--- config.mk ---
export PLATFORM = asap7
export DESIGN_NAME = fabric_port_in
export DESIGN_NICKNAME = d
export VERILOG_FILES = /design/src/rtl/fabric_port_in.sv
export SDC_FILE = /design/constraint.sdc
export NUM_CORES = 1
export LEC_CHECK = 0
export ABC_AREA = 1
export CAP_MARGIN = 40
export CORE_MARGIN = 0.75
export CORE_UTILIZATION = 40
export CORNER = WC
export DETAILED_ROUTE_END_ITERATION = 7
export DONT_BUFFER_PORTS = 1
export PLACE_DENSITY = 0.68
export SETUP_SLACK_MARGIN = 20.0
export SLEW_MARGIN = 0
export SYNTH_ARGS = -nofsm -noshare
export SYNTH_HDL_FRONTEND = slang
export SYNTH_SLANG_ARGS = --single-unit
--- constraint.sdc ---
# times in ps, capacitances in fF
create_clock -name clk_noc -period 530 [get_ports clk_noc]
set_input_delay 106 -clock clk_noc [delete_from_list [all_inputs] [get_ports clk_noc]]
set_output_delay 106 -clock clk_noc [all_outputs]
set_load 0.5 [all_outputs]
--- src/rtl/fabric_port_in.sv ---
// fabric_port_in: serialises packets of up to 4 flits onto a credit-flow-controlled NoC link
module fabric_port_in #(
  parameter int WIDTH_NOC        = 8,
  parameter int NUM_VC           = 2,
  parameter int DEPTH_PER_VC     = 8,
  parameter int VC_ADDRESS_WIDTH = $clog2(NUM_VC),
  parameter int WIDTH_PAY        = WIDTH_NOC - 3 - VC_ADDRESS_WIDTH
) (
  input  logic                        clk_noc,
  input  logic                        rst_n,
  input  logic [4*WIDTH_PAY-1:0]      rtl_data_in,
  input  logic [1:0]                  rtl_len_in,
  input  logic [VC_ADDRESS_WIDTH-1:0] rtl_vc_in,
  input  logic                        rtl_valid_in,
  output logic                        rtl_ready_out,
  output logic [WIDTH_NOC-1:0]        noc_flit_out,
  input  logic [NUM_VC-1:0]           noc_credits_in,
  output logic                        credit_err
);
  localparam int CW = $clog2(DEPTH_PER_VC + 1);
  localparam logic [CW-1:0] FULL = CW'(DEPTH_PER_VC);
  localparam logic [CW-1:0] ONE = CW'(1);
  typedef enum logic {IDLE, SEND} state_t;
  state_t state;
  logic [4*WIDTH_PAY-1:0] data_q;
  logic [1:0] len_q, idx;
  logic [VC_ADDRESS_WIDTH-1:0] vc_q;
  logic [CW-1:0] cnt [NUM_VC];
  logic send;
  logic [NUM_VC-1:0] send_vc, ovf;
  logic [WIDTH_PAY-1:0] pay;
  assign send = state == SEND && cnt[vc_q] != '0;
  assign pay = WIDTH_PAY'(data_q >> (idx * WIDTH_PAY));
  // a send and a returned credit on the same VC cancel; a credit into a full counter is dropped
  for (genvar v = 0; v < NUM_VC; v++) begin : g_vc
    assign send_vc[v] = send && vc_q == VC_ADDRESS_WIDTH'(v);
    assign ovf[v] = noc_credits_in[v] && !send_vc[v] && cnt[v] == FULL;
    always_ff @(posedge clk_noc or negedge rst_n) begin
      if (!rst_n) cnt[v] <= FULL;
      else if (send_vc[v] != noc_credits_in[v] && !ovf[v]) cnt[v] <= send_vc[v] ? cnt[v] - ONE : cnt[v] + ONE;
    end
  end
  always_ff @(posedge clk_noc or negedge rst_n) begin
    if (!rst_n) begin
      state <= IDLE;
      rtl_ready_out <= 1'b1;
      noc_flit_out <= '0;
      credit_err <= 1'b0;
      data_q <= '0;
      len_q <= '0;
      vc_q <= '0;
      idx <= '0;
    end else begin
      credit_err <= credit_err | (|ovf);
      noc_flit_out <= send ? {1'b1, idx == 2'd0, idx == len_q, vc_q, pay} : '0;
      if (state == IDLE) begin
        if (rtl_valid_in) begin
          state <= SEND;
          rtl_ready_out <= 1'b0;
          data_q <= rtl_data_in;
          len_q <= rtl_len_in;
          vc_q <= rtl_vc_in;
          idx <= '0;
        end
      end else if (send) begin
        idx <= idx + 2'd1;
        if (idx == len_q) begin
          state <= IDLE;
          rtl_ready_out <= 1'b1;
        end
      end
    end
  end
endmodule

==> flow_summary.toml, run 1 <==
[run_status]
outcome = "finished clean"

[power]
peakVddDrop_mv = 2.45
power.leakage_nw = 266
p_total_uw = 370
pwr_density_cell_mw_per_mm2 = 10700

[synthesis]
yosys_most_used_dff = "DFFASRHQNx1"
syn_avg_cell_area_um2 = 0.150
ys_ff_latch = 40
ys_types = 26
synthCells = 204
syn-cell-area_um2 = 30.5
async_reset_ff_frac = 1.00
synth_warnings = 1
synth_seq_area_share = 0.497

[global_routing]
grt_overflow = 0
grt_pass1_vias = 1688
grt_pass1_wl_um = 774
grt_usage = 0.0601
grt_start_max_net_pins = 41

[setup_path]
worstPathArrival_ps = 538
critPathTopFamily = "flip-flops"
path_cells = "INVx8, NAND2x2, OAI21x1, NOR2x2, NAND2x2, INVx1, FAx1, NAND2x1, OA21x2"
startpoint_type = "register"
crit_slowest_cell = "DFFASRHQNx1"
required_ps = 582
crit_path_end_kind = "register"
cp.buffers_inverters = 2
crit_path_max_fanout = 5
max_stage_delay_ps = 145
crit_type = "register to register"
timing.critical_path.mode_cell = "NAND2x2"

[sta]
final-hold-violation-count = 0
finalCritPeriodShare = 0.917
fmaxAchievable_ghz = 2.06
max_slew_margin = 0.592
fin_skew_ps = 7.91
drv_slew = 0
setup_viol = 0
grt_setup_unrepaired = "no"
tightest_slew_ps = 131
tns_ps = 0
fin_crit_ps = 486

[finish]
area_growth_syn_to_layout_pct = 12.9
fillers = 425
drive_above_1_share = 0.181
final_cell_count_no_fill = 312
antenna_cells = 0
num-nets-final = 273
multi_input_area_um2 = 12.8
seq_area_um2 = 15.2

[die]
start_util = 0.406
num_io_pins = 34
core_area_um2 = 75.1
rows = 32
die_w_um = 10.2
dieArea_um2 = 105
die_y_um = 10.2

[routing]
avgRoutedWirePerCell_um = 1.50
via_per_inst = 5.64
first_pass_iters = 2
drc = 0
vias = 1760
ant_nets = 0
drt-initial-drc-count = 13
wl_um = 467

[hold_path]
hold_path_class = "primary input to asynchronous set/reset pin"

[clock_tree]
cts-root-buf = "BUFx2"
cts_buffers = 5
cts.reportedPaths.clkPinSlew_ps = 55
clock-sinks = 40
cts_tree = "done"
clock_latency_ps = 78
htreeDepth = 2
clockBufferDepth = 2

[place]
io_buffers = 0
hpwl_um = 353
place_congestion = 0.573
dp_cells = 303

[run]
drv_cap = 0
==> metrics by stage <==
step | utilization | hold WS (ps) | cell area, µm² | setup WS (ps)
after detailed placement | 0.447 | 69.4 | 33.6 | 54.2
after floorplan | - | 63.2 | 32.2 | 47.6
final | 0.458 | 19.7 | 34.4 | 44.2
after global placement | 0.447 | 69.1 | 33.6 | 64.0
after global routing | 0.458 | 15.2 | 34.4 | 20.2
after CTS | 0.458 | 17.8 | 34.4 | 41.0
==> sequential cells by signal, summed over array words and instances, names as in the netlist <==
register and cells:
noc_flit_out 8, rtl_ready_out 1, len_q 2, data_q 16, vc_q 1, idx 2
state 1, credit_err 1, cnt 8
==> path summary, 6_finish.rpt <==
check	from	slack [ps]	end	cells after the start
max	vc_q	44	cnt[5]	9
min	rst_n	20	noc_flit_out[7]	1
max reg2reg	vc_q	44	cnt[5]	9
min reg2reg	cnt[6]	99	cnt[6]	1
max in group asynchronous	rst_n	445	rtl_ready_out	1
min in group clk_noc	rtl_len_in[0]	23	len_q[0]	1
==> logic make-up (layout without fill, tap and decap cells) <==
logic type	after synthesis	count (layout)	share of synthesized area
buffers and inverters	44	49	0.0807
AO/OA/AOI/OAI	55	55	0.183
AND/OR/NAND/NOR	52	52	0.171
other	1	40	0.00143
XOR/XNOR	10	10	0.0540
adder cells (fa/ha/maj)	2	2	0.0134
flip-flops	40	40	0.497
==> layer usage <==
metal | global-route usage | vias up | routed length, µm
M7 | 0 | - | 0
M6 | 0 | 0 | 0
M5 | 0.0267 | 0 | 26
M4 | 0.0217 | 27 | 37
M3 | 0.121 | 70 | 228
M2 | 0.126 | 985 | 175
M1 | - | 678 | -
==> worst register-to-register path: stages, from the launching register on <==
cell	delay, ps
DFFASRHQNx1	145
INVx8	28
NAND2x2	18
OAI21x1	38
NOR2x2	30
NAND2x2	29
INVx1	25
FAx1	83
NAND2x1	30
OA21x2	34
==> layout make-up <==
| class | instances | share of cell area |
|---|---|---|
| tap | 64 | 0.0542 |
| tie | 40 | 0.0508 |
| timing repair buffer | 5 | 0.0127 |
| multi-input combinational | 119 | 0.373 |
| inverter | 36 | 0.0491 |
| clock buffer | 8 | 0.0199 |
| sequential | 40 | 0.440 |
==> layout by cell type (no fill, tap or decap), types with 3 or more instances in the layout <==
master / n
DFFASRHQNx1: 40
TIEHIx1: 40
OAI21x1: 8
NAND2x1: 10
OA21x2: 16
XOR2x2: 5
XOR2x1: 3
OAI22x1: 4
AO21x1: 25
NOR2x1: 20
INVx1: 34
BUFx2: 11
AND3x1: 13
==> cell usage after synthesis (2+ instances only) <==
cell type / number / area share
AND2x2: 2 / 0.0057
AND3x1: 13 / 0.037
AO21x1: 25 / 0.072
BUFx2: 7 / 0.017
DFFASRHQNx1: 40 / 0.50
FAx1: 2 / 0.013
INVx1: 34 / 0.049
NAND2x1: 10 / 0.029
NAND2x2: 2 / 0.0096
NAND3x2: 2 / 0.019
NOR2x1: 20 / 0.057
OA21x2: 16 / 0.054
OAI21x1: 8 / 0.031
OAI22x1: 4 / 0.019
XNOR2x2: 2 / 0.011
XOR2x1: 3 / 0.017
XOR2x2: 5 / 0.026
==> where the power goes <==
group | internal (mW) | switching (mW) | total (mW)
Sequential | 0.119 | 0.0277 | 0.147
Clock | 0.0153 | 0.0215 | 0.0368
Combinational | 0.0915 | 0.0944 | 0.186
==> what timing repair did <==
item	in CTS	in global routing
endpoints found under the hold margin	40	0
hold buffers	1	0
setup buffers	0	0
(Power assumes the default switching activity.)
==> inputs of run 2 (changes only) <==
- REMOVE_ABC_BUFFERS: default -> 1
==> flow_summary.toml, run 2 (synthesis gave the netlist of run 1 again) <==
[setup_path]
crit_path_max_fanout = 4
crit_type = "register to register"
r2r_start = "cnt[6]"
crit_path_end_kind = "register"
reg2reg_to = "cnt[6]"
rrSetupSlack_ps = 58
worstPathArrival_ps = 534
r2r_cells = 9
required_ps = 592
startpoint_type = "register"

[global_routing]
grt_usage = 0.0576
grt_start_max_net_pins = 41
grt_pass1_vias = 1665
grt_pass1_wl_um = 744
grt_overflow = 0

[power]
power.leakage_nw = 268
power.switching_uw = 147
intPower_uw = 223
peakVddDrop_mv = 2.11
pwr_density_cell_mw_per_mm2 = 10700
seqPwrFrac = 0.393
switching_share = 0.397
power.share.clock = 0.095
power_frac_comb = 0.512

[clock_tree]
clock-sinks = 40
clockBufferDepth = 2
cts_buffers = 5
cts.reportedPaths.clkPinSlew_ps = 64
htreeDepth = 2
cts_tree = "done"
cts-root-buf = "BUFx2"
clock_latency_ps = 83

[finish]
final_util = 0.460
multi_input_area_um2 = 12.8
seq_area_um2 = 15.2
final_cell_mix = "DFFASRHQNx1 (40), TIEHIx1 (40), INVx1 (34), AO21x1 (25), NOR2x1 (20)"
reg.largest.list = "data_q x16, cnt x8, noc_flit_out x8"
num-nets-final = 274
largest_reg_flops = 16
area_growth_syn_to_layout_pct = 13.2
drive_above_1_share = 0.185
final_area_um2 = 34.5
final_cell_count_no_fill = 313
fillers = 408
top_register = "data_q"
antenna_cells = 0

[place]
hpwl_um = 354
place_congestion = 0.545
dp_cells = 303
io_buffers = 0
place_area_um2 = 33.6

[hold_path]
hold_path_class = "primary input to asynchronous set/reset pin"

[sta]
tightest_slew_ps = 126
setup_viol = 0
fin_skew_ps = 9.82
fmaxAchievable_ghz = 2.12
finalCritPeriodShare = 0.891
grt_setup_unrepaired = "no"
final-hold-violation-count = 0
whs_ps = 11.9
drv_slew = 0
fin_crit_ps = 472
max_slew_margin = 0.607

[routing]
via_per_inst = 5.55
wl_um = 453
avgRoutedWirePerCell_um = 1.45
ant_nets = 0
drc = 0
vias = 1736
first_pass_iters = 3
drt-initial-drc-count = 8

[die]
dieArea_um2 = 105
start_util = 0.406
num_io_pins = 34
rows = 32
die_y_um = 10.2
die_w_um = 10.2
core_area_um2 = 75.1

[run]
drv_cap = 0

[run_status]
outcome = "finished clean"
==> run 2: cell types whose count changed in the layout (fill, tap and decap cells not counted), sizes merged <==
| cell | change |
|---|---|
| BUF | -2 |
| INV | +3 |
==> run 2: per-stage QoR <==
stage	power [mW]	TNS (ps)	worst slack [ps]
finish	0.370	0	58.0
global route	0.387	0	34.3
CTS	0.371	0	41.8
detailed placement	0.335	0	52.8
global placement	0.333	0	66.6
floorplan	0.314	-1.04	-1.04
==> run 2: per-layer routing <==
layer,wire length (µm),part of all wire,vias up,track usage
M2,184,0.41,948,0.136
M3,204,0.45,85,0.104
M5,27,0.060,0,0.0284
M4,36,0.079,22,0.0168
M7,0,0,-,0
M1,-,-,681,-
M6,0,0,0,0
==> run 2: power groups by stage <==
| stage | Sequential [mW] | Clock (mW) | Combinational [mW] |
|---|---|---|---|
| after CTS | 0.148 | 0.0360 | 0.187 |
| after global routing | 0.148 | 0.0381 | 0.201 |
| final | 0.145 | 0.0351 | 0.189 |
| after detailed placement | 0.150 | 0 | 0.185 |
| after global placement | 0.150 | 0 | 0.183 |
| after floorplan | 0.151 | 0 | 0.163 |
==> run 2: cell type report <==
cell class | count | share of cell area
clock inverters | 3 | 0.00802
flip-flops and latches | 40 | 0.439
multi-input cells | 119 | 0.372
inverters | 36 | 0.0490
clock buffers | 5 | 0.0106
tie cells | 40 | 0.0507
repair buffers | 6 | 0.0169
well taps | 64 | 0.0540
==> run 2: what timing repair did <==
action | in CTS | in global routing
endpoints found under the setup margin | 0 | 1
setup buffers | 0 | 1
hold buffers | 1 | 0
hold endpoints to repair | 40 | 0
==> run 2: worst max path at each step <==
stage	slack, ps	startpoint	to
2_1_floorplan	-1	vc_q	cnt[6]
6_report	58	cnt[6]	cnt[6]
4_1_cts	42	vc_q	cnt[5]
5_1_grt	34	cnt[6]	cnt[6]
3_3_place_gp	67	vc_q	cnt[7]
3_5_place_dp	53	vc_q	cnt[6]
==> run 2: worst max-delay path, cell delays in order (launching register included) <==
cell	delay (ps)
DFFASRHQNx1	126
NAND3x1	61
NOR2x1	42
NOR2x2	27
NAND2x2	23
INVx1	23
FAx1	36
XOR2x1	49
NAND2x1	30
XOR2x1	34
==> inputs of run 3 (changes only) <==
- RECOVER_POWER: default -> 50
==> flow_summary.toml, run 3 (synthesis gave the netlist of run 1 again) <==
[place]
io_buffers = 0
hpwl_um = 354
place_ws_ps = 52.8
place_congestion = 0.545

[sta]
max_slew_margin = 0.170
tns_ps = 0
finalCritPeriodShare = 0.891
finalWorstSetupSlack_ps = 58.0
fin_crit_ps = 472
setup_viol = 0
drv_slew = 0
grt_setup_unrepaired = "no"
tightest_slew_ps = 266
fmaxAchievable_ghz = 2.12
final-hold-violation-count = 0
fin_skew_ps = 9.82

[power]
power.switching_uw = 147
peakVddDrop_mv = 2.11
pwr_density_cell_mw_per_mm2 = 10700
p_total_uw = 370
seqPwrFrac = 0.393
switching_share = 0.397
power.share.clock = 0.095
power.leakage_nw = 266
intPower_uw = 223
power_frac_comb = 0.512

[global_routing]
grt_use_m4 = 0.0168
grt_pass1_vias = 1665
grt-busiest-layer = "M2"
grt_usage = 0.0576
grtUsagem2 = 0.136
grt_use_m3 = 0.104
grt_pass1_wl_um = 744
grt_start_max_net_pins = 41
grt_overflow = 0

[routing]
drt-initial-drc-count = 8
drc = 0
ant_nets = 0
vias = 1736
via_per_inst = 5.55
wl_um = 453
first_pass_iters = 3
avgRoutedWirePerCell_um = 1.45

[finish]
fillers = 407
num-nets-final = 274
multi_input_area_um2 = 12.8
area_growth_syn_to_layout_pct = 12.9
drive_above_1_share = 0.185
antenna_cells = 0
largest_reg_flops = 16
final_cell_mix = "DFFASRHQNx1 (40), TIEHIx1 (40), INVx1 (34), AO21x1 (25), NOR2x1 (20)"
top_register = "data_q"
reg.largest.list = "data_q x16, cnt x8, noc_flit_out x8"
seq_area_um2 = 15.2

[setup_path]
crit_path_end_kind = "register"
rrSetupSlack_ps = 58
crit_type = "register to register"
required_ps = 592
worstPathArrival_ps = 534
crit_path_max_fanout = 4
startpoint_type = "register"

[clock_tree]
cts_buffers = 5
clock-sinks = 40
clock_latency_ps = 83
htreeDepth = 2
cts_tree = "done"
clockBufferDepth = 2
cts-root-buf = "BUFx2"
cts.reportedPaths.clkPinSlew_ps = 64

[die]
num_io_pins = 34
die_y_um = 10.2
core_area_um2 = 75.1
die_w_um = 10.2
start_util = 0.406
dieArea_um2 = 105
rows = 32

[run_status]
outcome = "finished clean"

[run]
drv_cap = 0

[hold_path]
hold_path_class = "primary input to register"
==> run 3: power groups by stage <==
stage               clock (mW)  combinational, mW  sequential (mW)
global route            0.0381              0.201            0.148
global placement             0              0.183            0.150
finish                  0.0351              0.189            0.145
floorplan                    0              0.163            0.151
CTS                     0.0360              0.187            0.148
detailed placement           0              0.185            0.150
==> run 3: layout make-up <==
type,instances,area share
tie cells,40,0.0508
multi-input cells,119,0.373
repair buffers,6,0.0148
inverters,36,0.0491
well taps,64,0.0541
flip-flops and latches,40,0.440
clock inverters,3,0.00804
clock buffers,5,0.0106
==> run 3: worst paths after layout <==
kind | to | from | cells past startpoint
worst min-delay path | data_q[5] | rtl_data_in[5] | 1
worst min register to register | cnt[6] | cnt[6] | 1
min in group asynchronous | cnt[4] | rst_n | 1
max in group asynchronous | rtl_ready_out | rst_n | 1
worst max-delay path | cnt[6] | cnt[6] | 9
worst max register to register | cnt[6] | cnt[6] | 9
==> run 3: repair_timing <==
| item | 4_1_cts | 5_1_grt |
|---|---|---|
| endpoints found under the hold margin | 40 | 0 |
| setup endpoints to repair | 0 | 1 |
| setup buffers | 0 | 1 |
| hold buffers | 1 | 0 |
==> run 3: metrics by stage <==
step                      cells  utilization  area (µm²)  hold slack (ps)
after floorplan             235            -        31.4             63.2
after global placement      303        0.447        33.6             68.8
after detailed placement    303        0.447        33.6             68.2
after CTS                   312        0.458        34.4             12.4
after global routing        313        0.459        34.5             8.05
final                       313        0.459        34.5             15.8
==> run 3: worst max-delay path: stages, from the launching register on <==
cell and delay (ps):
DFFASRHQNx1 126, NAND3x1 61, NOR2x1 42, NOR2x2 27, NAND2x2 23, INVx1 23, FAx1 36, XOR2x1 49
NAND2x1 30, XOR2x1 34
==> run 3: metal layers <==
layer	vias to the layer above	wire (µm)	part of all wire
M6	0	0	0
M7	-	0	0
M5	0	27	0.060
M4	22	36	0.079
M2	948	184	0.41
M3	85	204	0.45
M1	681	-	-
